This run uses the IHP SG13G2 PDK with a modified .lib file. The gates' delay, capacitance and power values were changed, so the results differ from those of the original IHP SG13G2. The other PDK files (.lef, .gds, wire RC) are unchanged.

## config.mk

```make
export PLATFORM = ihp-sg13g2
export DESIGN_NAME = y86_hazard_ctrl_p_flat
export DESIGN_NICKNAME = d
export VERILOG_FILES = /design/src/rtl/y86_hazard_ctrl_p_pkg.sv /design/src/rtl/y86_hazard_ctrl_p_if.sv /design/src/rtl/y86_hazard_ctrl_p_sat_counter.sv /design/src/rtl/y86_hazard_ctrl_p.sv /design/src/flat_wrapper.sv
export SDC_FILE = /design/constraint.sdc
export NUM_CORES = 1
export LEC_CHECK = 0
export BUFFER_PORTS_ARGS = -buffer_cell sg13g2_buf_2
export CORE_AREA = 18 18 81 84
export DETAILED_ROUTE_END_ITERATION = 12
export DIE_AREA = 0 0 99 102
export LIB_FILES = /design/modified/sg13g2_stdcell_typ_1p20V_25C.lib
export PLACE_DENSITY = 0.72
export REMOVE_ABC_BUFFERS = 1
export SLEW_MARGIN = 20
export SYNTH_ARGS = -nofsm -noshare
export SYNTH_HDL_FRONTEND = slang
export SYNTH_SLANG_ARGS = --single-unit
```

## constraint.sdc

```tcl
create_clock -name clk -period 1.7 [get_ports clk]
set_input_delay 0.17 -clock clk [delete_from_list [all_inputs] [get_ports clk]]
set_output_delay 0.17 -clock clk [all_outputs]
set_load 0.02 [all_outputs]
```

## src/rtl/y86_hazard_ctrl_p_pkg.sv

```systemverilog
// Shared Y86 constants and the hazard-controller state type.
// Imported by the hazard control unit (optional perf counters: HAZ_PERF_CNT_EN).
package y86_pkg;

    localparam int I_HALT   = 4'h0;
    localparam int I_NOP    = 4'h1;
    localparam int I_RRMOVQ = 4'h2;
    localparam int I_IRMOVQ = 4'h3;
    localparam int I_RMMOVQ = 4'h4;
    localparam int I_MRMOVQ = 4'h5;
    localparam int I_OPQ    = 4'h6;
    localparam int I_JXX    = 4'h7;
    localparam int I_CALL   = 4'h8;
    localparam int I_RET    = 4'h9;
    localparam int I_PUSHQ  = 4'hA;
    localparam int I_POPQ   = 4'hB;

    localparam int STAT_AOK = 1;
    localparam int STAT_HLT = 2;
    localparam int STAT_ADR = 3;
    localparam int STAT_INS = 4;

    localparam int REG_NONE = 4'hF;

    typedef enum logic [1:0] {
        ST_RUN      = 2'd0,
        ST_MEM_WAIT = 2'd1,
        ST_HALTED   = 2'd2
    } haz_state_t;

    // HLT, ADR and INS all stop the pipeline; AOK and unused codes do not.
    function automatic logic stat_is_exc(input int unsigned stat);
        return (stat == STAT_HLT) || (stat == STAT_ADR) || (stat == STAT_INS);
    endfunction

endpackage

```

## src/rtl/y86_hazard_ctrl_p_if.sv

```systemverilog
// Pipeline-side bundle for the hazard controller: stage status in, stall/bubble controls out.
// The perf counter outputs (HAZ_PERF_CNT_EN) are plain ports on the top, not part of this bundle.
interface y86_hazard_ctrl_p_if #(
    parameter int ICODE_W = 4,
    parameter int REG_AW  = 4,
    parameter int STAT_W  = 3
);
    logic [ICODE_W-1:0] D_icode;
    logic [REG_AW-1:0]  d_srcA;
    logic [REG_AW-1:0]  d_srcB;
    logic [ICODE_W-1:0] E_icode;
    logic [REG_AW-1:0]  E_dstM;
    logic               e_Cnd;
    logic [ICODE_W-1:0] M_icode;
    logic [STAT_W-1:0]  m_stat;
    logic [STAT_W-1:0]  W_stat;
    logic               dmem_req;
    logic               dmem_ready;

    logic F_stall, D_stall, E_stall, M_stall, W_stall;
    logic D_bubble, E_bubble, M_bubble, W_bubble;
    logic               halted;
    logic [STAT_W-1:0]  halt_stat;
    logic               mem_tmo;

    modport master (
        output D_icode, d_srcA, d_srcB, E_icode, E_dstM, e_Cnd, M_icode,
               m_stat, W_stat, dmem_req, dmem_ready,
        input  F_stall, D_stall, E_stall, M_stall, W_stall,
               D_bubble, E_bubble, M_bubble, W_bubble,
               halted, halt_stat, mem_tmo
    );

    modport slave (
        input  D_icode, d_srcA, d_srcB, E_icode, E_dstM, e_Cnd, M_icode,
               m_stat, W_stat, dmem_req, dmem_ready,
        output F_stall, D_stall, E_stall, M_stall, W_stall,
               D_bubble, E_bubble, M_bubble, W_bubble,
               halted, halt_stat, mem_tmo
    );

endinterface

```

## src/rtl/y86_hazard_ctrl_p_sat_counter.sv

```systemverilog
// Saturating event counter used for the hazard perf counters (HAZ_PERF_CNT_EN builds).
module haz_sat_counter #(
    parameter int CNT_W = 32
) (
    input  logic             clk,
    input  logic             rst,
    input  logic             inc,
    input  logic             clr,
    output logic [CNT_W-1:0] count
);

    logic [CNT_W-1:0] count_reg;
    logic [CNT_W-1:0] count_next;

    always_comb begin
        count_next = count_reg;
        if (clr) begin
            count_next = '0;
        end else if (inc && (count_reg != {CNT_W{1'b1}})) begin
            count_next = count_reg + 1'b1;
        end
    end

    always_ff @(posedge clk or posedge rst) begin
        if (rst) begin
            count_reg <= '0;
        end else begin
            count_reg <= count_next;
        end
    end

    assign count = count_reg;

endmodule

```

## src/rtl/y86_hazard_ctrl_p.sv

```systemverilog
// Y86 pipeline hazard/control unit: per-stage stall/bubble, memory wait with timeout, latched halt.
// Define HAZ_PERF_CNT_EN to add saturating hazard event counters as extra output ports.
module y86_hazard_ctrl_p
    import y86_pkg::*;
#(
    parameter int ICODE_W = 4,
    parameter int REG_AW  = 4,
    parameter int STAT_W  = 3,
    parameter int MEM_TMO = 16,
    parameter int CNT_W   = 32
) (
    input  logic              clk,
    input  logic              rst,
    y86_hazard_ctrl_p_if.slave pipe
`ifdef HAZ_PERF_CNT_EN
    ,
    output logic [CNT_W-1:0]  cnt_loaduse,
    output logic [CNT_W-1:0]  cnt_ret,
    output logic [CNT_W-1:0]  cnt_mispred,
    output logic [CNT_W-1:0]  cnt_memwait
`endif
);

    localparam int TW = (MEM_TMO > 2) ? $clog2(MEM_TMO) : 1;
    localparam logic [TW-1:0] CNT_MAX = TW'(MEM_TMO - 1);

    if (MEM_TMO < 2 || CNT_W < 1) begin : g_param_check
        $error("y86_hazard_ctrl_p: MEM_TMO must be >= 2 and CNT_W >= 1");
    end

    haz_state_t        state_reg, state_next;
    logic [TW-1:0]     wait_cnt_reg, wait_cnt_next;
    logic [STAT_W-1:0] halt_stat_reg, halt_stat_next;
    logic              mem_tmo_reg, mem_tmo_next;

    logic loaduse, ret_any, mispred, m_exc, w_exc;
    logic mem_miss, mem_stall, run_active;

    always_comb begin
        loaduse = ((pipe.E_icode == ICODE_W'(I_MRMOVQ)) || (pipe.E_icode == ICODE_W'(I_POPQ)))
               && (pipe.E_dstM != {REG_AW{1'b1}})
               && ((pipe.E_dstM == pipe.d_srcA) || (pipe.E_dstM == pipe.d_srcB));
        ret_any = (pipe.D_icode == ICODE_W'(I_RET)) || (pipe.E_icode == ICODE_W'(I_RET))
               || (pipe.M_icode == ICODE_W'(I_RET));
        mispred = (pipe.E_icode == ICODE_W'(I_JXX)) && !pipe.e_Cnd;
        m_exc   = stat_is_exc(32'(pipe.m_stat));
        w_exc   = stat_is_exc(32'(pipe.W_stat));
        mem_miss = pipe.dmem_req && !pipe.dmem_ready;
    end

    // A fresh miss in RUN stalls immediately, unless W is retiring an exception (halt wins).
    // In MEM_WAIT the stall drops in the very cycle ready arrives.
    always_comb begin
        mem_stall  = 1'b0;
        run_active = 1'b0;
        if (!rst) begin
            case (state_reg)
                ST_RUN:      mem_stall = mem_miss && !w_exc;
                ST_MEM_WAIT: mem_stall = !pipe.dmem_ready;
                default:     mem_stall = 1'b0;
            endcase
            run_active = (state_reg != ST_HALTED) && !mem_stall;
        end
    end

    always_comb begin
        state_next     = state_reg;
        wait_cnt_next  = wait_cnt_reg;
        halt_stat_next = halt_stat_reg;
        mem_tmo_next   = mem_tmo_reg;
        case (state_reg)
            ST_RUN: begin
                if (w_exc) begin
                    state_next     = ST_HALTED;
                    halt_stat_next = pipe.W_stat;
                end else if (mem_miss) begin
                    state_next    = ST_MEM_WAIT;
                    wait_cnt_next = TW'(1);
                end
            end
            ST_MEM_WAIT: begin
                if (pipe.dmem_ready) begin
                    state_next    = ST_RUN;
                    wait_cnt_next = '0;
                end else if (wait_cnt_reg == CNT_MAX) begin
                    state_next     = ST_HALTED;
                    halt_stat_next = STAT_W'(STAT_ADR);
                    mem_tmo_next   = 1'b1;
                end else begin
                    wait_cnt_next = wait_cnt_reg + 1'b1;
                end
            end
            ST_HALTED: begin
                state_next = ST_HALTED;
            end
            default: begin
                state_next = ST_RUN;
            end
        endcase
    end

    always_ff @(posedge clk or posedge rst) begin
        if (rst) begin
            state_reg     <= ST_RUN;
            wait_cnt_reg  <= '0;
            halt_stat_reg <= STAT_W'(STAT_AOK);
            mem_tmo_reg   <= 1'b0;
        end else begin
            state_reg     <= state_next;
            wait_cnt_reg  <= wait_cnt_next;
            halt_stat_reg <= halt_stat_next;
            mem_tmo_reg   <= mem_tmo_next;
        end
    end

    always_comb begin
        pipe.F_stall  = 1'b0;
        pipe.D_stall  = 1'b0;
        pipe.E_stall  = 1'b0;
        pipe.M_stall  = 1'b0;
        pipe.W_stall  = 1'b0;
        pipe.D_bubble = 1'b0;
        pipe.E_bubble = 1'b0;
        pipe.M_bubble = 1'b0;
        pipe.W_bubble = 1'b0;
        if (rst) begin
            pipe.F_stall = 1'b0;
        end else if (state_reg == ST_HALTED) begin
            pipe.F_stall = 1'b1;
            pipe.D_stall = 1'b1;
            pipe.E_stall = 1'b1;
            pipe.M_stall = 1'b1;
            pipe.W_stall = 1'b1;
        end else if (mem_stall) begin
            pipe.F_stall  = 1'b1;
            pipe.D_stall  = 1'b1;
            pipe.E_stall  = 1'b1;
            pipe.M_stall  = 1'b1;
            pipe.W_bubble = 1'b1;
        end else begin
            pipe.F_stall  = loaduse || ret_any;
            pipe.D_stall  = loaduse;
            pipe.D_bubble = mispred || (ret_any && !loaduse);
            pipe.E_bubble = mispred || loaduse;
            pipe.M_bubble = m_exc || w_exc;
            pipe.W_stall  = w_exc;
        end
    end

    assign pipe.halted    = (state_reg == ST_HALTED);
    assign pipe.halt_stat = halt_stat_reg;
    assign pipe.mem_tmo   = mem_tmo_reg;

`ifdef HAZ_PERF_CNT_EN
    haz_sat_counter #(.CNT_W(CNT_W)) u_cnt_loaduse (
        .clk(clk), .rst(rst), .inc(run_active && loaduse), .clr(1'b0), .count(cnt_loaduse)
    );
    haz_sat_counter #(.CNT_W(CNT_W)) u_cnt_ret (
        .clk(clk), .rst(rst), .inc(run_active && ret_any), .clr(1'b0), .count(cnt_ret)
    );
    haz_sat_counter #(.CNT_W(CNT_W)) u_cnt_mispred (
        .clk(clk), .rst(rst), .inc(run_active && mispred), .clr(1'b0), .count(cnt_mispred)
    );
    haz_sat_counter #(.CNT_W(CNT_W)) u_cnt_memwait (
        .clk(clk), .rst(rst), .inc(mem_stall), .clr(1'b0), .count(cnt_memwait)
    );
`else
    logic unused_run_active;
    assign unused_run_active = run_active;
`endif

endmodule

```

## src/flat_wrapper.sv

```systemverilog
// flat-port wrapper written by rule: the top's interface ports become plain ports
module y86_hazard_ctrl_p_flat import y86_pkg::*;
#(
    parameter int ICODE_W = 4,
    parameter int REG_AW  = 4,
    parameter int STAT_W  = 3,
    parameter int MEM_TMO = 16,
    parameter int CNT_W   = 32
)
  (clk, rst, pipe_D_icode, pipe_d_srcA, pipe_d_srcB, pipe_E_icode, pipe_E_dstM, pipe_e_Cnd, pipe_M_icode, pipe_m_stat, pipe_W_stat, pipe_dmem_req, pipe_dmem_ready, pipe_F_stall, pipe_D_stall, pipe_E_stall, pipe_M_stall, pipe_W_stall, pipe_D_bubble, pipe_E_bubble, pipe_M_bubble, pipe_W_bubble, pipe_halted, pipe_halt_stat, pipe_mem_tmo);
  y86_hazard_ctrl_p_if #(.ICODE_W(ICODE_W), .REG_AW(REG_AW), .STAT_W(STAT_W)) pipe_i ();
  input  logic clk;
  input  logic rst;
  input wire logic [$bits(pipe_i.D_icode)-1:0] pipe_D_icode;
  input wire logic [$bits(pipe_i.d_srcA)-1:0] pipe_d_srcA;
  input wire logic [$bits(pipe_i.d_srcB)-1:0] pipe_d_srcB;
  input wire logic [$bits(pipe_i.E_icode)-1:0] pipe_E_icode;
  input wire logic [$bits(pipe_i.E_dstM)-1:0] pipe_E_dstM;
  input wire logic [$bits(pipe_i.e_Cnd)-1:0] pipe_e_Cnd;
  input wire logic [$bits(pipe_i.M_icode)-1:0] pipe_M_icode;
  input wire logic [$bits(pipe_i.m_stat)-1:0] pipe_m_stat;
  input wire logic [$bits(pipe_i.W_stat)-1:0] pipe_W_stat;
  input wire logic [$bits(pipe_i.dmem_req)-1:0] pipe_dmem_req;
  input wire logic [$bits(pipe_i.dmem_ready)-1:0] pipe_dmem_ready;
  output wire logic [$bits(pipe_i.F_stall)-1:0] pipe_F_stall;
  output wire logic [$bits(pipe_i.D_stall)-1:0] pipe_D_stall;
  output wire logic [$bits(pipe_i.E_stall)-1:0] pipe_E_stall;
  output wire logic [$bits(pipe_i.M_stall)-1:0] pipe_M_stall;
  output wire logic [$bits(pipe_i.W_stall)-1:0] pipe_W_stall;
  output wire logic [$bits(pipe_i.D_bubble)-1:0] pipe_D_bubble;
  output wire logic [$bits(pipe_i.E_bubble)-1:0] pipe_E_bubble;
  output wire logic [$bits(pipe_i.M_bubble)-1:0] pipe_M_bubble;
  output wire logic [$bits(pipe_i.W_bubble)-1:0] pipe_W_bubble;
  output wire logic [$bits(pipe_i.halted)-1:0] pipe_halted;
  output wire logic [$bits(pipe_i.halt_stat)-1:0] pipe_halt_stat;
  output wire logic [$bits(pipe_i.mem_tmo)-1:0] pipe_mem_tmo;
  assign pipe_i.D_icode = pipe_D_icode;
  assign pipe_i.d_srcA = pipe_d_srcA;
  assign pipe_i.d_srcB = pipe_d_srcB;
  assign pipe_i.E_icode = pipe_E_icode;
  assign pipe_i.E_dstM = pipe_E_dstM;
  assign pipe_i.e_Cnd = pipe_e_Cnd;
  assign pipe_i.M_icode = pipe_M_icode;
  assign pipe_i.m_stat = pipe_m_stat;
  assign pipe_i.W_stat = pipe_W_stat;
  assign pipe_i.dmem_req = pipe_dmem_req;
  assign pipe_i.dmem_ready = pipe_dmem_ready;
  assign pipe_F_stall = pipe_i.F_stall;
  assign pipe_D_stall = pipe_i.D_stall;
  assign pipe_E_stall = pipe_i.E_stall;
  assign pipe_M_stall = pipe_i.M_stall;
  assign pipe_W_stall = pipe_i.W_stall;
  assign pipe_D_bubble = pipe_i.D_bubble;
  assign pipe_E_bubble = pipe_i.E_bubble;
  assign pipe_M_bubble = pipe_i.M_bubble;
  assign pipe_W_bubble = pipe_i.W_bubble;
  assign pipe_halted = pipe_i.halted;
  assign pipe_halt_stat = pipe_i.halt_stat;
  assign pipe_mem_tmo = pipe_i.mem_tmo;
  y86_hazard_ctrl_p #(.ICODE_W(ICODE_W), .REG_AW(REG_AW), .STAT_W(STAT_W), .MEM_TMO(MEM_TMO), .CNT_W(CNT_W)) u_core (.clk(clk), .rst(rst), .pipe(pipe_i));
endmodule
```

## ihp-sg13g2_excerpts/config.mk

```make
# Some lines of ihp-sg13g2/config.mk
# The design's config.mk overrides what is set with ?=.
export DONT_USE_CELLS += \
sg13g2_lgcp_1 \
sg13g2_sighold \
sg13g2_slgcp_1 \
sg13g2_dfrbp_2
export IO_PLACER_V ?= Metal2
export IO_PLACER_H ?= Metal3
export MIN_ROUTING_LAYER    ?= Metal2
export MAX_ROUTING_LAYER    ?= Metal5
```

## ihp-sg13g2_excerpts/tech.lef

```lef
# Some lines of ihp-sg13g2/lef/sg13g2_tech.lef
LAYER Metal2
  TYPE ROUTING ;
  DIRECTION VERTICAL ;
  PITCH 0.48 ;
  WIDTH 0.20 ;
END Metal2
LAYER Metal3
  TYPE ROUTING ;
  DIRECTION HORIZONTAL ;
  PITCH 0.42 ;
  WIDTH 0.20 ;
END Metal3
LAYER Metal4
  TYPE ROUTING ;
  DIRECTION VERTICAL ;
  PITCH 0.48 ;
  WIDTH 0.20 ;
END Metal4
LAYER Metal5
  TYPE ROUTING ;
  DIRECTION HORIZONTAL ;
  PITCH 0.42 ;
  WIDTH 0.20 ;
END Metal5
# Some lines of ihp-sg13g2/lef/sg13g2_stdcell.lef
SITE CoreSite
  CLASS CORE ;
  SIZE 0.48 BY 3.78 ;
END CoreSite
```

## ihp-sg13g2_excerpts/setRC.tcl

```tcl
# Some lines of ihp-sg13g2/setRC.tcl
# kohm/um and pF/um, for estimates until the routed wires are extracted.
set_layer_rc -layer Metal2 -resistance 2.53519E-03 -capacitance 1.69121E-04
set_layer_rc -layer Metal3 -resistance 1.54329E-03 -capacitance 1.82832E-04
set_layer_rc -layer Metal4 -resistance 6.31424E-04 -capacitance 1.66454E-04
set_layer_rc -layer Metal5 -resistance 6.84051E-04 -capacitance 8.57431E-05
set_wire_rc -signal -resistance 2.07259E-03 -capacitance 1.73072E-04
set_wire_rc -clock -resistance 2.48603E-03 -capacitance 1.44812E-04
```

## ihp-sg13g2_excerpts/modified/cells.lib

```liberty
/* modified .lib: these are not the original PDK's values */
/* An excerpt, not the whole library; the values are the modified ones that the flow read. Cells:
   for some kinds of gate, the type with the most total area after synthesis of the first run. Some
   cells of the worst setup path after synthesis of the first run are included. Some of that path's
   arcs have their delay table, with only the index points near the path's slews and loads. Further
   tables are examples, with their first few index points only. Everything else is left out. */
/* /design/modified/sg13g2_stdcell_typ_1p20V_25C.lib (modified) */
library (sg13g2_stdcell_typ_1p20V_25C) {
  delay_model : table_lookup;
  capacitive_load_unit (1,pf);
  leakage_power_unit : "1pW";
  time_unit : "1ns";
  voltage_unit : "1V";
  input_threshold_pct_fall : 50;
  input_threshold_pct_rise : 50;
  nom_voltage : 1.2;
  output_threshold_pct_fall : 50;
  output_threshold_pct_rise : 50;
  slew_lower_threshold_pct_fall : 20;
  slew_lower_threshold_pct_rise : 20;
  slew_upper_threshold_pct_fall : 80;
  slew_upper_threshold_pct_rise : 80;
  power_lut_template (POWER_7x7ds1) {
    variable_1 : input_transition_time;
    variable_2 : total_output_net_capacitance;
  }
  lu_table_template (TIMING_DELAY_7x7ds1) {
    variable_1 : input_net_transition;
    variable_2 : total_output_net_capacitance;
  }
  power_lut_template (passive_POWER_7x1ds1) {
    variable_1 : input_transition_time;
  }
  cell (sg13g2_a21oi_1) {
    area : 9.072;
    cell_leakage_power : 179.729;
    pin (Y) {
      direction : "output";
      function : "!((A1*A2)+B1)";
      timing () {
        related_pin : "A1";
        timing_sense : negative_unate;
        timing_type : combinational;
        cell_fall (TIMING_DELAY_7x7ds1) {
          index_1 ("0.0966, 0.174");
          index_2 ("0.001, 0.0234");
          values ( \
            "0.0343163, 0.0881435", \
            "0.0434331, 0.106618" \
          );
        }
      }
    }
    pin (A1) {
      direction : "input";
      capacitance : 0.00295364;
      rise_capacitance : 0.0029262;
      fall_capacitance : 0.00298108;
    }
    pin (A2) {
      direction : "input";
      capacitance : 0.0029885;
      rise_capacitance : 0.0030339;
      fall_capacitance : 0.0029431;
    }
    pin (B1) {
      direction : "input";
      capacitance : 0.00282072;
      rise_capacitance : 0.00288982;
      fall_capacitance : 0.00275163;
    }
  }
  cell (sg13g2_and2_2) {
    area : 10.8864;
    pin (X) {
      direction : "output";
      function : "(A*B)";
      timing () {
        related_pin : "B";
        timing_sense : positive_unate;
        timing_type : combinational;
        cell_fall (TIMING_DELAY_7x7ds1) {
          index_1 ("0.0186, 0.0966");
          index_2 ("0.001, 0.0468, 0.078");
          values ( \
            "0.0670473, 0.125254, 0.157237", \
            "0.102731, 0.161719, 0.193735" \
          );
        }
      }
    }
    pin (A) {
      direction : "input";
      capacitance : 0.0037318;
      rise_capacitance : 0.00373768;
      fall_capacitance : 0.00372591;
    }
    pin (B) {
      direction : "input";
      capacitance : 0.00375323;
      rise_capacitance : 0.00383877;
      fall_capacitance : 0.00366769;
    }
  }
  cell (sg13g2_and4_2) {
    area : 16.3296;
    cell_leakage_power : 215.657;
    pin (X) {
      direction : "output";
      function : "(A*B*C*D)";
    }
    pin (A) {
      direction : "input";
      capacitance : 0.00348929;
      rise_capacitance : 0.00347648;
      fall_capacitance : 0.00350213;
    }
    pin (B) {
      direction : "input";
      capacitance : 0.00366409;
      rise_capacitance : 0.00372163;
      fall_capacitance : 0.00360657;
    }
    pin (C) {
      direction : "input";
      capacitance : 0.00366087;
      rise_capacitance : 0.00373202;
      fall_capacitance : 0.00358973;
    }
    pin (D) {
      direction : "input";
      capacitance : 0.00367074;
      rise_capacitance : 0.00375572;
      fall_capacitance : 0.00358576;
    }
  }
  cell (sg13g2_buf_1) {
    area : 7.2576;
    cell_leakage_power : 175.404;
    pin (X) {
      direction : "output";
      function : "A";
      timing () {
        related_pin : "A";
        timing_sense : positive_unate;
        timing_type : combinational;
        cell_fall (TIMING_DELAY_7x7ds1) {
          index_1 ("0.0186, 0.0966");
          index_2 ("0.001, 0.0234");
          values ( \
            "0.0268761, 0.0550244", \
            "0.0435955, 0.0724894" \
          );
        }
      }
    }
    pin (A) {
      direction : "input";
      capacitance : 0.00276134;
      rise_capacitance : 0.00279713;
      fall_capacitance : 0.00272554;
    }
  }
  cell (sg13g2_dfrbpq_1) {
    area : 48.9888;
    cell_leakage_power : 827.036;
    pin (Q) {
      direction : "output";
      function : "IQ";
      timing () {
        related_pin : "CLK";
        timing_sense : non_unate;
        timing_type : rising_edge;
        cell_rise (TIMING_DELAY_7x7ds1) {
          index_1 ("0.0186, 0.0966, 0.174");
          index_2 ("0.001, 0.0234");
          values ( \
            "0.134428, 0.190538", \
            "0.166739, 0.223344", \
            "0.188815, 0.245315" \
          );
        }
      }
    }
    pin (CLK) {
      direction : "input";
      capacitance : 0.00357289;
      rise_capacitance : 0.00383046;
      fall_capacitance : 0.00327238;
      internal_power () {
        rise_power (passive_POWER_7x1ds1) {
          index_1 ("0.0186, 0.0966");
          values ( \
            "0.00950025, 0.00916803" \
          );
        }
      }
    }
    pin (D) {
      direction : "input";
      capacitance : 0.00183131;
      rise_capacitance : 0.00181829;
      fall_capacitance : 0.00184434;
    }
    pin (RESET_B) {
      direction : "input";
      capacitance : 0.00656179;
      rise_capacitance : 0.0065746;
      fall_capacitance : 0.00655111;
    }
    ff (IQ,IQN) {
      clear : "RESET_B'";
      clocked_on : "CLK";
      next_state : "D";
    }
  }
  cell (sg13g2_inv_1) {
    area : 5.4432;
    cell_leakage_power : 95.7649;
    pin (Y) {
      direction : "output";
      function : "!(A)";
      timing () {
        related_pin : "A";
        timing_sense : negative_unate;
        timing_type : combinational;
        cell_rise (TIMING_DELAY_7x7ds1) {
          index_1 ("0.0186, 0.0966");
          index_2 ("0.001, 0.0234, 0.039");
          values ( \
            "0.0135727, 0.056032, 0.0845704", \
            "0.02629, 0.0840701, 0.113746" \
          );
        }
      }
    }
    pin (A) {
      direction : "input";
      capacitance : 0.00332624;
      rise_capacitance : 0.00338627;
      fall_capacitance : 0.00326622;
    }
  }
  cell (sg13g2_mux2_2) {
    area : 19.9584;
    cell_leakage_power : 346.407;
    pin (X) {
      direction : "output";
      function : "(!S*A0)+(S*A1)";
      timing () {
        related_pin : "A0";
        timing_sense : positive_unate;
        timing_type : combinational;
        cell_fall (TIMING_DELAY_7x7ds1) {
          index_1 ("0.0186, 0.0966, 0.174");
          index_2 ("0.001, 0.0468");
          values ( \
            "0.0844877, 0.148044", \
            "0.108427, 0.172148", \
            "0.128326, 0.193566" \
          );
        }
      }
    }
    pin (A0) {
      direction : "input";
      capacitance : 0.00410268;
      rise_capacitance : 0.00416109;
      fall_capacitance : 0.00404425;
    }
    pin (A1) {
      direction : "input";
      capacitance : 0.0042554;
      rise_capacitance : 0.00431402;
      fall_capacitance : 0.00419678;
    }
    pin (S) {
      direction : "input";
      capacitance : 0.00746243;
      rise_capacitance : 0.00753113;
      fall_capacitance : 0.00739371;
    }
  }
  cell (sg13g2_nand2_1) {
    area : 7.2576;
    cell_leakage_power : 116.994;
    pin (Y) {
      direction : "output";
      function : "!(A*B)";
    }
    pin (A) {
      direction : "input";
      capacitance : 0.00288593;
      rise_capacitance : 0.00292764;
      fall_capacitance : 0.00284422;
    }
    pin (B) {
      direction : "input";
      capacitance : 0.00297812;
      rise_capacitance : 0.00309603;
      fall_capacitance : 0.0028602;
    }
  }
  cell (sg13g2_nand2b_2) {
    area : 14.5152;
    pin (Y) {
      direction : "output";
      function : "!(!A_N*B)";
      timing () {
        related_pin : "A_N";
        timing_sense : positive_unate;
        timing_type : combinational;
        cell_fall (TIMING_DELAY_7x7ds1) {
          index_1 ("0.0186, 0.0966, 0.174");
          index_2 ("0.001, 0.0468");
          values ( \
            "0.0513703, 0.114822", \
            "0.0746561, 0.138245", \
            "0.0906088, 0.15498" \
          );
        }
      }
    }
    pin (A_N) {
      direction : "input";
      capacitance : 0.00219968;
      rise_capacitance : 0.00223209;
      fall_capacitance : 0.00216728;
    }
    pin (B) {
      direction : "input";
      capacitance : 0.00561566;
      rise_capacitance : 0.00570838;
      fall_capacitance : 0.00552294;
    }
  }
  cell (sg13g2_nor3_1) {
    area : 9.072;
    cell_leakage_power : 132.167;
    pin (Y) {
      direction : "output";
      function : "!(A+B+C)";
      timing () {
        related_pin : "A";
        timing_sense : negative_unate;
        timing_type : combinational;
        cell_rise (TIMING_DELAY_7x7ds1) {
          index_1 ("0.0186, 0.0966");
          index_2 ("0.001, 0.0234, 0.039");
          values ( \
            "0.055272, 0.198433, 0.296742", \
            "0.0736848, 0.218148, 0.316765" \
          );
        }
      }
    }
    pin (A) {
      direction : "input";
      capacitance : 0.00328197;
      rise_capacitance : 0.00323744;
      fall_capacitance : 0.00332648;
    }
    pin (B) {
      direction : "input";
      capacitance : 0.00329426;
      rise_capacitance : 0.00328379;
      fall_capacitance : 0.00330475;
    }
    pin (C) {
      direction : "input";
      capacitance : 0.00315965;
      rise_capacitance : 0.00324404;
      fall_capacitance : 0.00307526;
    }
  }
  cell (sg13g2_o21ai_1) {
    area : 9.072;
    cell_leakage_power : 205.157;
    pin (Y) {
      direction : "output";
      function : "!((A1+A2)*B1)";
      timing () {
        related_pin : "A2";
        timing_sense : negative_unate;
        timing_type : combinational;
        cell_rise (TIMING_DELAY_7x7ds1) {
          index_1 ("0.0186, 0.0966, 0.174");
          index_2 ("0.001, 0.0234");
          values ( \
            "0.0538051, 0.199055", \
            "0.0808656, 0.231833", \
            "0.0998586, 0.263851" \
          );
        }
      }
      internal_power () {
        related_pin : "B1";
        rise_power (POWER_7x7ds1) {
          index_1 ("0.0186, 0.0966");
          index_2 ("0.001, 0.0234, 0.039");
          values ( \
            "0.00224398, 0.00292447, 0.00291437", \
            "0.00204077, 0.00261173, 0.00266336" \
          );
        }
      }
    }
    pin (A1) {
      direction : "input";
      capacitance : 0.00495618;
      rise_capacitance : 0.00509234;
      fall_capacitance : 0.00482001;
    }
    pin (A2) {
      direction : "input";
      capacitance : 0.00491068;
      rise_capacitance : 0.00518548;
      fall_capacitance : 0.00463588;
    }
    pin (B1) {
      direction : "input";
      capacitance : 0.00471816;
      rise_capacitance : 0.00485044;
      fall_capacitance : 0.00458587;
    }
  }
  cell (sg13g2_or3_2) {
    area : 14.5152;
    cell_leakage_power : 185.72;
    pin (X) {
      direction : "output";
      function : "(A+B+C)";
      timing () {
        related_pin : "A";
        timing_sense : positive_unate;
        timing_type : combinational;
        cell_rise (TIMING_DELAY_7x7ds1) {
          index_1 ("0.0186, 0.0966");
          index_2 ("0.001, 0.0468");
          values ( \
            "0.0409578, 0.0814693", \
            "0.0650348, 0.105935" \
          );
        }
      }
    }
    pin (A) {
      direction : "input";
      capacitance : 0.0029994;
      rise_capacitance : 0.00300902;
      fall_capacitance : 0.00298977;
    }
    pin (B) {
      direction : "input";
      capacitance : 0.00292499;
      rise_capacitance : 0.00296534;
      fall_capacitance : 0.00288463;
    }
    pin (C) {
      direction : "input";
      capacitance : 0.00278018;
      rise_capacitance : 0.0028942;
      fall_capacitance : 0.00266617;
    }
  }
  cell (sg13g2_xnor2_1) {
    area : 14.5152;
    cell_leakage_power : 268.778;
    pin (Y) {
      direction : "output";
      function : "!(A^B)";
      timing () {
        related_pin : "A";
        timing_sense : non_unate;
        timing_type : combinational;
        cell_rise (TIMING_DELAY_7x7ds1) {
          index_1 ("0.0186, 0.0966");
          index_2 ("0.001, 0.0234, 0.039");
          values ( \
            "0.0451488, 0.154724, 0.229368", \
            "0.0680084, 0.181424, 0.25637" \
          );
        }
      }
      internal_power () {
        related_pin : "B";
        rise_power (POWER_7x7ds1) {
          index_1 ("0.0186, 0.0966, 0.174");
          index_2 ("0.001, 0.0234");
          values ( \
            "0.00811375, 0.00808003", \
            "0.00776982, 0.00793062", \
            "0.00777551, 0.00794484" \
          );
        }
      }
    }
    pin (A) {
      direction : "input";
      capacitance : 0.00775807;
      rise_capacitance : 0.00780387;
      fall_capacitance : 0.00771227;
    }
    pin (B) {
      direction : "input";
      capacitance : 0.00702187;
      rise_capacitance : 0.00705126;
      fall_capacitance : 0.00699247;
    }
  }
}
```

The following results are with the modified .lib, not the original.
Word level (Yosys, flattened, before mapping)
Cells that the tools add are included.
Widths: inputs -> output; s select.
- register bits after elaboration: 10
- input port bits: 35
- output and inout port bits: 14
- logic and storage cells: 99
- add/subtract/negate cells: 1
- eq/ne operators: 26
- muxes and demuxes: 39
- bitwise operators: 1
- reductions and logical operators: 28
- operator list (kind ; count):
    $mux 1 ; 24
    $eq 4x4->1 const B ; 5
    $mux 4 ; 4
    $eq 3x2->1 const B ; 4
    $logic_or 1x1->1 ; 12
    $mux 3 ; 3
    $eq 4x3->1 const B ; 2
    $eq 4x4->1 ; 2
    $mux 2 ; 4
    $pmux 4 s2 ; 1
    $reduce_and 4->1 ; 2
    $eq 3x3->1 const B ; 2
    $logic_and 1x1->1 ; 6
    $ne 2x1->1 const B ; 3
    $pmux 2 s3 ; 1
    $pmux 3 s2 ; 1
    $add 4x1->4 const B ; 1
    $logic_not 1->1 ; 4
    $ne 2x2->1 const B ; 2
    $ne 4x4->1 const B ; 1
    $ne 3x1->1 const B ; 1
    $ne 3x2->1 const B ; 1
    $ne 3x3->1 const B ; 1
    $reduce_and 3->1 ; 1
    7 further kinds ; 7

Longest topological paths before layout
Gate-level depths: netlist of the first run.
- depth in word-level cells: 10
- depth in mapped cells: 6
- mapped depth without buffers: 5

Worst setup path before layout of the first run
No wires, ideal clock.
- kind: input port to output port
- start: input pipe_W_stat[0]
- end: output pipe_M_stall
- arrival: 0.753 ns
- data required time: 1.530 ns
- path slack: 0.777 ns
- stages on the path: 6
- buffers on the path: 1
- cells stage by stage: nand2b_2 > mux2_2 > and2_2 > o21ai_1 > a21oi_1 > buf_1
- longest elaborated chain between the ends: 10
- elaborated cells on any way between the ends: 12
- classes of those cells: eq/ne (3); mux (5); reduce/logical (4)
- ends and longest elaborated chain (element ; RTL line ; text):
    from (decl) ; flat_wrapper.sv:22 ; input wire logic [$bits(pipe_i.W_stat)-1:0] pipe_W_stat;
    $eq 3x2->1 ; y86_hazard_ctrl_p_pkg.sv:33 ; return (stat == STAT_HLT) || (stat == STAT_ADR) || (stat == STAT_INS);
    $logic_or 1x1->1 ; y86_hazard_ctrl_p_pkg.sv:33 ;
    $logic_or 1x1->1 * ; y86_hazard_ctrl_p_pkg.sv:33 ;
    $logic_not 1->1 * ; y86_hazard_ctrl_p.sv:58 ; ST_RUN: mem_stall = mem_miss && !w_exc;
    $logic_and 1x1->1 * ; y86_hazard_ctrl_p.sv:58 ;
    $pmux 1 s2 * ; y86_hazard_ctrl_p.sv:57 ; case (state_reg)
    $mux 1 * ; y86_hazard_ctrl_p.sv:56 ; if (!rst) begin
    $mux 1 * (3 in series) ; n/a ;
    to (decl) ; flat_wrapper.sv:28 ; output wire logic [$bits(pipe_i.M_stall)-1:0] pipe_M_stall;
Every way passes the cells marked *; elsewhere a longest branch is shown, timed or not.

Final worst setup path of the first run
- start: input pipe_W_stat[0]
- end: output pipe_M_stall
- longest elaborated chain between the ends: 10
- elaborated cells on any way between the ends: 12
- classes of those cells: eq/ne (3); mux (5); reduce/logical (4)
- ends and longest elaborated chain (element ; RTL line ; text):
    $eq 3x2->1 ; y86_hazard_ctrl_p_pkg.sv:33 ;
    $logic_or 1x1->1 ; y86_hazard_ctrl_p_pkg.sv:33 ;
    $logic_or 1x1->1 * ; y86_hazard_ctrl_p_pkg.sv:33 ;
    $logic_not 1->1 * ; y86_hazard_ctrl_p.sv:58 ;
    $logic_and 1x1->1 * ; y86_hazard_ctrl_p.sv:58 ;
    $pmux 1 s2 * ; y86_hazard_ctrl_p.sv:57 ;
    $mux 1 * ; y86_hazard_ctrl_p.sv:56 ;
    $mux 1 * ; y86_hazard_ctrl_p.sv:134 ; end else if (mem_stall) begin
    $mux 1 * ; y86_hazard_ctrl_p.sv:128 ; end else if (state_reg == ST_HALTED) begin
    $mux 1 * ; y86_hazard_ctrl_p.sv:126 ; if (rst) begin
Marked as above.

The excerpt's cells in the synthesized netlist of the first run
- instances and area (cell type ; count ; area (um2)):
    dfrbpq_1 ; 10 ; 489.9
    xnor2_1 ; 9 ; 130.6
    o21ai_1 ; 12 ; 108.9
    a21oi_1 ; 11 ; 99.8
    nor3_1 ; 9 ; 81.6
    nand2_1 ; 9 ; 65.3
    inv_1 ; 7 ; 38.1
    buf_1 ; 3 ; 21.8
    mux2_2 ; 1 ; 20.0
    and4_2 ; 1 ; 16.3
    nand2b_2 ; 1 ; 14.5
    or3_2 ; 1 ; 14.5
    and2_2 ; 1 ; 10.9
    other types (12) ; 39 ; 381.0
    total ; 114 ; 1493.2

Cell delays on the worst setup path before layout of the first run
No wires, ideal clock.
- kind: input port to output port
- input arrival: 0.1700 ns
- arc by arc (cell type ; timing arc ; edge in and out ; input transition (ns) ; load (pF) ; cell delay (ns)):
    nand2b_2 ; A_N to Y ; fall to fall ; 0.0000 ; 0.0114 ; 0.0601
    mux2_2 ; A0 to X ; fall to fall ; 0.0298 ; 0.0239 ; 0.1197
    and2_2 ; B to X ; fall to fall ; 0.0487 ; 0.0102 ; 0.0926
    o21ai_1 ; A2 to Y ; fall to rise ; 0.0291 ; 0.0143 ; 0.1439
    a21oi_1 ; A1 to Y ; rise to fall ; 0.1610 ; 0.0227 ; 0.1016
    buf_1 ; A to X ; fall to fall ; 0.0824 ; 0.0200 ; 0.0650
- arrival: 0.7530 ns
- data required time: 1.5300 ns
- path slack: 0.7770 ns

The following results are with the modified .lib, not the original.
==> reports/metrics.yaml, run 1 <==
status: "finished clean"
global_route_wire_length_before_repair_um: 5800
cts.path.max_buffers: 2
critPathMaxFanout: 7
layout_worst_path_cycle_share: 0.575
synth.largest_area_cell: "sg13g2_dfrbpq_1"
postRouteAntennaNets: 0
die_h_um: 102
worst_hold_startpoint: "u_core.wait_cnt_reg[3]$_DFFE_PP0P_"
tap_cells: 0
postRouteWirelength_um: 3690
cts.reportedPaths.clkPinSlew_ns: 0.03
p_leak_nw: 206
grt_start_max_net_pins: 9
ranking_of_synthesized_cells_by_area: "sg13g2_dfrbpq_1 33%, sg13g2_xnor2_1 8.7%, sg13g2_o21ai_1 7.3%"
hold_viol_final: 0
post_route_cells_drive_above_1_share: 0.339
drt_first_iter_violations: 68
grt_pass1_vias: 915
final_area_um2: 1950
port_buffers: 48
cp_endpoint_kind: "output port"
route.vias.total: 918
fanout_violations: 0
worst_slew_pin_slew_ns: 0.257
synth.ff_latch_count: 10
cts_tree: "built"
synthToLayoutAreaGrowth_pct: 30.5
synthMostInstantiatedCell: "sg13g2_o21ai_1"
routabilityCongestion: 0.587
synth_top_cells_by_count: "12 x sg13g2_o21ai_1, 11 x sg13g2_a21oi_1, 11 x sg13g2_nor2_1, 10 x sg13g2_dfrbpq_1"
cts_repair_resize_count: 0
timing.final.max_slew_violations: 0
cts_buffers: 3
antenna_cells: 0
grt_usage: 0.0515
report.final.setup_viol: 0
clk_root_buffer_cell: "sg13g2_buf_2"
layout_min_cycle_time_ns: 0.978
worst_hold_path.num_cells: 2
worstReg2RegEnd: "u_core.wait_cnt_reg[0]$_DFFE_PP0P_"
holdPathEnd: "u_core.wait_cnt_reg[3]$_DFFE_PP0P_"
slew_headroom: 0.897
netlist_instances: 114
rsz_0062_raised_after_global_routing: "no"
rows: 17
initial_core_util: 0.372
placedInstanceArea_um2: 1920
dpl_worst_slack_ns: 0.720
prevailing_post_synth_register_cell: "sg13g2_dfrbpq_1"
largest_reg_flops: 4
setup.reg_to_reg.worst_slack_ns: 1.00
hold_class: "reg2reg"
post-cts-setup-buffers: 0
wl_on_metal2_um: 2070
floorplan.die.width_um: 99
max_cap_viol_count: 0
number_of_warnings_printed_during_yosys_synthesis: 1
drtPass1Iterations: 4
clock_latency_ns: 0.08
cp-start-kind: "input port"
floorplan.core_area_um2: 4010
grt_overflow: 0
avgSynthCellArea_um2: 13.1
crit_start: "pipe_W_stat[0]"
timing.critical_path.required_ns: 1.53
finalPower_mw: 0.502
synth.yosys.seq_area_share: 0.328
finalSetupTns_ns: 0
timing.setup.critical_path_class: "in2out"
avgViaCountPerCell: 5.56
fmax_mhz: 1020
worst_clock_skew_ns: 0.000220
syn-cell-area_um2: 1490
design.die.area_um2: 10100
metal4RoutedLength_um: 91
timing.critical_path.arrival_ns: 0.81
route.metal3.wl_um: 1530
number_of_antenna_violations_at_the_first_check_in_global_routing: 0
pin_count: 49
cts_hold_repair.buffers: 0
fin_nets: 202
numClockSinks: 10
routedWlPerCell_um: 22.4
place_hpwl_um: 3270
netlist.area_leader.share: 0.328
finalWorstSetupSlack_ns: 0.722
power.density_nw_per_um2: 258
drt_drc_violations_left: 0
timing.reg2reg.worst_path_depth: 4
ir_drop_mv: 0.978
synth_cell_types: 25
worst_r2r_startpoint: "u_core.wait_cnt_reg[0]$_DFFE_PP0P_"
cts-htree-levels: 1
==> report_power, final <==
part | total [mW] | internal [mW] | switching, mW
combinational | 0.111 | 0.0551 | 0.0557
sequential | 0.311 | 0.292 | 0.0190
clock | 0.0802 | 0.0307 | 0.0493
total | 0.502 | 0.378 | 0.124
==> how the worst max path moves through the flow <==
stage | depth (start not counted) | end
after floorplan | 5 | pipe_E_stall
after global placement | 7 | pipe_M_stall
after detailed placement | 7 | pipe_M_stall
after CTS | 7 | pipe_M_stall
after global routing | 7 | pipe_M_stall
final | 7 | pipe_M_stall
==> critical path: stages <==
cell and delay [ns]:
sg13g2_buf_2 0.03, sg13g2_nand2b_2 0.07, sg13g2_mux2_2 0.13, sg13g2_and2_2 0.10
sg13g2_o21ai_1 0.18, sg13g2_a21oi_1 0.07, sg13g2_buf_2 0.05
==> per-layer routing <==
layer	track usage	vias to the layer above	part of all wire
Metal1	-	507	-
Metal2	0.134	391	0.56
Metal3	0.0780	20	0.42
Metal4	0	0	0.025
Metal5	0	-	0
==> kinds of logic after synthesis <==
family	count (synthesis)	share of synthesized area
and+or+nand+nor	53	0.320
AOI/OAI and AO/OA	30	0.202
buffers and inverters	11	0.0498
DFF	10	0.328
xor gates and xnor gates	9	0.0875
muxes	1	0.0134
==> through the flow <==
stage	hold slack (ns)	utilization	std cells
floorplan	0.204	-	110
global placement	0.216	0.479	162
detailed placement	0.215	0.479	162
CTS	0.224	0.486	165
global route	0.236	0.486	165
finish	0.222	0.486	165
==> area by class of cell <==
class / instances / area [um2]
Fill cell: 260 / 2060
Multi-Input combinational cell: 93 / 929
Sequential cell: 10 / 490
Timing Repair Buffer: 52 / 464
Inverter: 7 / 38.1
Clock buffer: 3 / 27.2
==> cells in the final DEF (no fill, tap or decap), types with 3 or more instances in the layout <==
cell / count
sg13g2_nor3_1: 9
sg13g2_buf_2: 51
sg13g2_nand2b_1: 6
sg13g2_nand2_1: 9
sg13g2_nand4_1: 4
sg13g2_xnor2_1: 9
sg13g2_buf_1: 4
sg13g2_a21oi_1: 11
sg13g2_dfrbpq_1: 10
sg13g2_a21o_1: 3
sg13g2_nor2_1: 11
sg13g2_nor2b_1: 6
sg13g2_o21ai_1: 12
sg13g2_a221oi_1: 3
sg13g2_inv_1: 7
Note: power is estimated with default switching activity, not from simulation.
==> run 2, diff against run 1 <==
==> constraint.sdc (replaced) <==
create_clock -name clk -period 0.9 [get_ports clk]
set_input_delay 0.09 -clock clk [delete_from_list [all_inputs] [get_ports clk]]
set_output_delay 0.09 -clock clk [all_outputs]
set_load 0.02 [all_outputs]
The following results are with the modified .lib, not the original.
==> run 2 against run 1 <==
Setup slack worse by 0.57 ns. Highest routed layer unchanged. Clock power up 90%. Power rose by 88%. Largest cell class unchanged.
==> reports/metrics.yaml, run 2 (same netlist as run 1, synthesis figures left out) <==
fmax_mhz: 1330
max_cap_viol_count: 0  # unchanged
status: "finished clean"  # unchanged
p_leak_nw: 207  # was 206 nW
grt_overflow: 0  # unchanged
cp_num_cells: 7  # unchanged
pin_count: 49  # unchanged
routedWlPerCell_um: 21.9  # was 22.4 um
ir_drop_mv: 2.96  # was 0.978 mV
finalSetupTns_ns: 0  # unchanged
cts_hold_repair.buffers: 0  # unchanged
worst_hold_path.num_cells: 3  # was 2
cp_endpoint_kind: "output port"  # unchanged
layout.cells.most_common: "sg13g2_buf_2"  # unchanged
fin_nets: 204  # was 202
layout_worst_path_cycle_share: 0.836
cts_tree: "built"  # unchanged
numClockSinks: 10  # unchanged
cpLargestDelayFamily: "simple AND/OR/NAND/NOR gates"  # was compound AO/OA/AOI/OAI gates
hold_viol_final: 0  # unchanged
design.die.area_um2: 10100  # unchanged
place_hpwl_um: 3260  # was 3270 um
cts-htree-levels: 1  # unchanged
postRouteAntennaNets: 0  # unchanged
utilization: 0.490  # was 0.486
number_of_antenna_violations_at_the_first_check_in_global_routing: 0  # unchanged
routabilityCongestion: 0.586  # was 0.587
finalWorstSetupSlack_ns: 0.148  # was 0.722 ns
drtPass1Iterations: 4  # unchanged
initial_core_util: 0.372  # unchanged
buffers_plus_inverters_on_the_worst_setup_path: 2  # unchanged
dpl_worst_slack_ns: 0.142  # was 0.720 ns
worst_slew_pin_slew_ns: 0.143  # was 0.257 ns
drt_first_iter_violations: 63  # was 68
avgViaCountPerCell: 5.61  # was 5.56
timing.critical_path.cells: "buf_2 > nand2b_2 > mux2_2 > and4_2 > nor4_1 > a21oi_1 > buf_2"  # was buf_2 > nand2b_2 > mux2_2 > and2_2 > o21ai_1 > a21oi_1 > buf_2
die_h_um: 102  # unchanged
grt_start_max_net_pins: 9  # unchanged
global_route_wire_length_before_repair_um: 5820  # was 5800 um
floorplan.core_area_um2: 4010  # unchanged
grt_usage: 0.0515  # unchanged
critPathMaxFanout: 7  # unchanged
rows: 17  # unchanged
timing.reg2reg.worst_path_depth: 4  # unchanged
crit_path_frequent_cell: "sg13g2_buf_2"  # unchanged
fanout_violations: 0  # unchanged
rsz_0062_raised_after_global_routing: "no"  # unchanged
timing.final.max_slew_violations: 0  # unchanged
route.vias.total: 937  # was 918
postRouteWirelength_um: 3660  # was 3690 um
cts_buffers: 3  # unchanged
port_buffers: 48  # unchanged
timing.critical_path.arrival_ns: 0.66  # was 0.81 ns
grt_pass1_vias: 915  # unchanged
cts.reportedPaths.clkPinSlew_ns: 0.03  # about the same
clock_latency_ns: 0.08  # about the same
timing.critical_path.required_ns: 0.81  # was 1.53 ns
cts_repair_resize_count: 0  # unchanged
num-fill-cells: 250  # was 260
critPathSlowestCell: "sg13g2_nor4_1"  # was sg13g2_o21ai_1
slew_headroom: 0.943  # was 0.897
slowest_delay_ns: 0.14  # was 0.18 ns
antenna_cells: 0  # unchanged
power.density_nw_per_um2: 482  # was 258 nW/um2
largest_reg_flops: 4  # unchanged
report.final.setup_viol: 0  # unchanged
timing.setup.critical_path_class: "in2out"  # unchanged
cp-start-kind: "input port"  # unchanged
hold_class: "in2reg"  # was reg2reg
post-cts-setup-buffers: 0  # unchanged
clk_root_buffer_cell: "sg13g2_buf_2"  # unchanged
layout_min_cycle_time_ns: 0.752
tap_cells: 0  # unchanged
post_route_cells_drive_above_1_share: 0.335  # was 0.339
layout.area.seq_um2: 490  # unchanged
synthToLayoutAreaGrowth_pct: 31.5  # was 30.5%
layout_common_cells: "51 x sg13g2_buf_2, 12 x sg13g2_o21ai_1, 11 x sg13g2_a21oi_1, 11 x sg13g2_nor2_1, 10 x sg13g2_dfrbpq_1"  # unchanged
floorplan.die.width_um: 99  # unchanged
drt_drc_violations_left: 0  # unchanged
worst_clock_skew_ns: 0.000888  # was 0.000220 ns
cts.path.max_buffers: 2  # unchanged
multi_input_area_um2: 929  # unchanged
-- run 2: cell count changes in the layout (fill, tap and decap cells not counted) --
| cell | delta |
|---|---|
| sg13g2_buf_1 | +2 |
-- run 2: layer usage --
| metal | vias up | part of all wire | track usage | routed length [um] |
|---|---|---|---|---|
| Metal1 | 511 | - | - | - |
| Metal2 | 408 | 0.57 | 0.134 | 2080 |
| Metal3 | 18 | 0.41 | 0.0773 | 1500 |
| Metal4 | 0 | 0.022 | 0 | 81 |
| Metal5 | - | 0 | 0 | 0 |
-- run 2: final timing paths --
| kind | end | slack [ns] | from |
|---|---|---|---|
| worst max-delay path | pipe_F_stall | 0.15 | pipe_W_stat[0] |
| worst min-delay path | u_core.wait_cnt_reg[1]$_DFFE_PP0P_ | 0.13 | pipe_dmem_ready |
| worst max register to register | u_core.wait_cnt_reg[0]$_DFFE_PP0P_ | 0.21 | u_core.wait_cnt_reg[0]$_DFFE_PP0P_ |
| worst min register to register | u_core.pipe.mem_tmo$_DFFE_PP0P_ | 0.22 | u_core.pipe.mem_tmo$_DFFE_PP0P_ |
| max in group asynchronous | u_core.state_reg[1]$_DFFE_PP0P_ | 0.50 | rst |
| min in group asynchronous | u_core.wait_cnt_reg[0]$_DFFE_PP0P_ | 0.24 | rst |
-- run 2: final cells by class --
| class | count | area share |
|---|---|---|
| repair buffers | 54 | 0.244 |
| multi-input cells | 93 | 0.473 |
| clock buffers | 3 | 0.0139 |
| inverters | 7 | 0.0194 |
| flip-flops and latches | 10 | 0.250 |
-- run 2: report_power, final --
part	switching (mW)	total (mW)	internal, mW
clock	0.0935	0.152	0.0581
sequential	0.0332	0.586	0.552
combinational	0.104	0.209	0.105
-- run 2: metrics by stage --
stage	hold slack [ns]	instance area (um2)	std cells	power, mW
finish	0.129	1960	167	0.946
CTS	0.128	1960	167	0.951
floorplan	0.142	1460	110	0.701
detailed placement	0.213	1940	164	0.799
global route	0.132	1960	167	0.991
global placement	0.213	1940	164	0.791
-- run 2: worst min-delay path, cell delays in order --
cell and delay (ns):
sg13g2_buf_2 0.03, sg13g2_nor3_1 0.02, sg13g2_a21o_1 0.03
==> run 3, diff against run 2 <==
--- a/config.mk
+++ b/config.mk
@@ -5,12 +5,13 @@
 export SDC_FILE = /design/constraint.sdc
 export NUM_CORES = 1
 export LEC_CHECK = 0
+export ABC_AREA = 1
 export BUFFER_PORTS_ARGS = -buffer_cell sg13g2_buf_2
 export CORE_AREA = 18 18 81 84
 export DETAILED_ROUTE_END_ITERATION = 12
 export DIE_AREA = 0 0 99 102
 export LIB_FILES = /design/modified/sg13g2_stdcell_typ_1p20V_25C.lib
-export PLACE_DENSITY = 0.72
+export PLACE_DENSITY = 0.71
 export REMOVE_ABC_BUFFERS = 1
 export SLEW_MARGIN = 20
 export SYNTH_ARGS = -nofsm -noshare
==> constraint.sdc (replaced) <==
create_clock -name clk -period 0.8 [get_ports clk]
set_input_delay 0.08 -clock clk [delete_from_list [all_inputs] [get_ports clk]]
set_output_delay 0.08 -clock clk [all_outputs]
set_load 0.02 [all_outputs]
The following results are with the modified .lib, not the original.
==> run 3 against run 2 <==
Critical path depth up 2. Clock power is 22% higher. Cell count grew 10%. Critical path type is now reg2out.
==> reports/metrics.yaml, run 3 <==
netlist_instances: 132  # was 114
cts_tree: "built"  # unchanged
drt_first_iter_violations: 120  # was 63
avgViaCountPerCell: 5.01  # was 5.61
timing.critical_path.required_ns: 0.72  # was 0.81 ns
worst_hold_path.num_cells: 4  # was 3
tap_cells: 0  # unchanged
status: "finished clean"  # unchanged
num-fill-cells: 268  # was 250
fanout_violations: 0  # unchanged
global_route_wire_length_before_repair_um: 6040  # was 5820 um
prevailing_post_synth_register_cell: "sg13g2_dfrbpq_1"  # unchanged
floorplan.die.width_um: 99  # unchanged
timing.critical_path.arrival_ns: 0.64  # was 0.66 ns
wl_on_metal2_um: 1950  # was 2080 um
slew_headroom: 0.958  # was 0.943
multi_input_area_um2: 838  # was 929 um2
postRouteWirelength_um: 3730  # was 3660 um
rows: 17  # unchanged
port_buffers: 48  # unchanged
timing.setup.critical_path_class: "reg2out"  # was in2out
design.die.area_um2: 10100  # unchanged
die_h_um: 102  # unchanged
fmax_mhz: 1390
grt_start_max_net_pins: 7  # was 9
cpLargestDelayFamily: "flip-flops"  # was simple AND/OR/NAND/NOR gates
grt_overflow: 0  # unchanged
report.final.setup_viol: 0  # unchanged
synthToLayoutAreaGrowth_pct: 32.0  # was 31.5%
critPathMaxFanout: 5  # was 7
cts.path.max_buffers: 2  # unchanged
route.metal3.wl_um: 1670  # was 1500 um
pin_count: 49  # unchanged
placedInstanceArea_um2: 1920  # was 1940 um2
rsz_0062_raised_after_global_routing: "no"  # unchanged
postRouteAntennaNets: 0  # unchanged
layout_common_cells: "51 x sg13g2_buf_2, 35 x sg13g2_nand2_1, 22 x sg13g2_inv_1, 15 x sg13g2_a21oi_1, 10 x sg13g2_nand2b_1"  # was 51 x sg13g2_buf_2, 12 x sg13g2_o21ai_1, 11 x sg13g2_a21oi_1, 11 x sg13g2_nor2_1, 10 x sg13g2_dfrbpq_1
synth_cell_types: 21  # was 25
worst_clock_skew_ns: 0.00435  # was 0.000888 ns
p_leak_nw: 205  # was 207 nW
cp_endpoint_kind: "output port"  # unchanged
buffers_plus_inverters_on_the_worst_setup_path: 3  # was 2
largest_reg_flops: 4  # unchanged
layout_worst_path_cycle_share: 0.899
netlist.area_leader.share: 0.333  # was 0.328
cts-htree-levels: 1  # unchanged
synth_top_cells_by_count: "35 x sg13g2_nand2_1, 22 x sg13g2_inv_1, 15 x sg13g2_a21oi_1, 10 x sg13g2_dfrbpq_1, 10 x sg13g2_nand2b_1"  # was 12 x sg13g2_o21ai_1, 11 x sg13g2_a21oi_1, 11 x sg13g2_nor2_1, 10 x sg13g2_dfrbpq_1
power.density_nw_per_um2: 825  # was 482 nW/um2
route.vias.total: 921  # was 937
fin_nets: 221  # was 204
routabilityCongestion: 0.590  # was 0.586
synthMostInstantiatedCell: "sg13g2_nand2_1"  # was sg13g2_o21ai_1
timing.critical_path.cells: "inv_4 > nand2_2 > nor2_2 > inv_1 > nand2_1 > a21oi_1 > nand2_1 > a21oi_1 > buf_2"  # was buf_2 > nand2b_2 > mux2_2 > and4_2 > nor4_1 > a21oi_1 > buf_2
critPathSlowestCell: "sg13g2_dfrbpq_2"  # was sg13g2_nor4_1
timing.final.max_slew_violations: 0  # unchanged
slowest_delay_ns: 0.17  # was 0.14 ns
grt_usage: 0.0541  # was 0.0515
cp_num_cells: 9  # was 7
numClockSinks: 10  # unchanged
number_of_antenna_violations_at_the_first_check_in_global_routing: 0  # unchanged
post_route_cells_drive_above_1_share: 0.326  # was 0.335
synth.yosys.seq_area_share: 0.333  # was 0.328
clock_latency_ns: 0.08  # about the same
timing.reg2reg.worst_path_depth: 6  # was 4
cts_hold_repair.buffers: 0  # unchanged
ir_drop_mv: 5.08  # was 2.96 mV
max_cap_viol_count: 0  # unchanged
hold_viol_final: 0  # unchanged
cts.reportedPaths.clkPinSlew_ns: 0.04  # was 0.03 ns
floorplan.core_area_um2: 4010  # unchanged
clk_root_buffer_cell: "sg13g2_buf_2"  # unchanged
place_hpwl_um: 3340  # was 3260 um
setup.reg_to_reg.worst_slack_ns: 0.13  # was 0.21 ns
initial_core_util: 0.367  # was 0.372
post-cts-setup-buffers: 0  # unchanged
finalSetupTns_ns: 0  # unchanged
number_of_warnings_printed_during_yosys_synthesis: 1  # unchanged
ranking_of_synthesized_cells_by_area: "sg13g2_dfrbpq_1 33%, sg13g2_nand2_1 17%, sg13g2_a21oi_1 9.2%"  # was sg13g2_dfrbpq_1 33%, sg13g2_xnor2_1 8.7%, sg13g2_o21ai_1 7.3%
cp-start-kind: "flop"  # was input port
drtPass1Iterations: 4  # unchanged
antenna_cells: 0  # unchanged
cts_buffers: 3  # unchanged
routedWlPerCell_um: 20.3  # was 21.9 um
avgSynthCellArea_um2: 11.2  # was 13.1 um2
grt_pass1_vias: 969  # was 915
synth.largest_area_cell: "sg13g2_dfrbpq_1"  # unchanged
synth.ff_latch_count: 10  # unchanged
worst_slew_pin_slew_ns: 0.106  # was 0.143 ns
drt_drc_violations_left: 0  # unchanged
final_area_um2: 1950  # was 1960 um2
layout_min_cycle_time_ns: 0.719
layout.cells.most_common: "sg13g2_buf_2"  # unchanged
layout.area.seq_um2: 492  # was 490 um2
syn-cell-area_um2: 1470  # was 1490 um2
metal4RoutedLength_um: 116  # was 81 um
hold_class: "in2reg"  # unchanged
run 3: cell count changes after synthesis, moves of 5 or more:
cell and delta:
sg13g2_xnor2_1 -8, sg13g2_inv_1 +15, sg13g2_nor2_1 -5, sg13g2_o21ai_1 -8
sg13g2_nand2_1 +26, sg13g2_nand3_1 +6, sg13g2_nor3_1 -7
run 3: cell type report:
cell class	instances	area share
clock buffer	3	0.0140
inverter	24	0.0709
multi-input combinational	97	0.431
sequential	10	0.253
timing repair buffer	50	0.231
run 3: final timing paths:
check                                                   startpoint                                    to
worst min-delay path                               pipe_dmem_ready    u_core.wait_cnt_reg[1]$_DFFE_PP0P_
min in group asynchronous                                      rst    u_core.wait_cnt_reg[0]$_DFFE_PP0P_
worst max-delay path               u_core.state_reg[1]$_DFFE_PP0P_                         pipe_M_bubble
worst max register to register  u_core.wait_cnt_reg[0]$_DFFE_PP0P_  u_core.pipe.halt_stat[1]$_DFFE_PP0P_
max in group asynchronous                                      rst       u_core.pipe.mem_tmo$_DFFE_PP0P_
worst min register to register     u_core.pipe.mem_tmo$_DFFE_PP0P_       u_core.pipe.mem_tmo$_DFFE_PP0P_
run 3: stage by stage:
stage | hold slack (ns) | worst slack, ns | total power [mW] | utilization | instances
after floorplan | 0.169 | 0.158 | 1.18 | - | 131
after global placement | 0.220 | 0.173 | 1.41 | 0.478 | 181
after detailed placement | 0.223 | 0.141 | 1.43 | 0.478 | 181
after CTS | 0.144 | 0.0545 | 1.62 | 0.485 | 184
after global routing | 0.145 | 0.00330 | 1.73 | 0.485 | 184
final | 0.146 | 0.0806 | 1.61 | 0.485 | 184
run 3: kinds of logic after synthesis:
logic type / after synthesis / synth area share
simple gates: 72 / 0.404
buf+inv: 25 / 0.0985
compound gates: 24 / 0.155
flops: 10 / 0.333
xor+xnor: 1 / 0.00985
run 3: worst reg2reg max path, stage by stage (launching register included):
cell and delay [ns]:
sg13g2_dfrbpq_1 0.20, sg13g2_nand2_2 0.06, sg13g2_nor2b_2 0.06, sg13g2_nand3_1 0.08
sg13g2_nand2_2 0.05, sg13g2_nand3_1 0.07, sg13g2_and2_1 0.07
run 3: what timing repair did:
action,in CTS,in global routing
hold endpoints to repair,0,0
gates resized for setup,0,1
endpoints found under the setup margin,0,7
run 3: layer usage:
metal,part of all wire,vias to the layer above,track usage
Metal1,-,527,-
Metal2,0.52,375,0.134
Metal3,0.45,19,0.0873
Metal4,0.031,0,0
Metal5,0,-,0
run 3: report_power, final:
| part | internal, mW | switching (mW) |
|---|---|---|
| logic | 0.265 | 0.373 |
| registers | 0.731 | 0.0518 |
| clock network | 0.0657 | 0.119 |
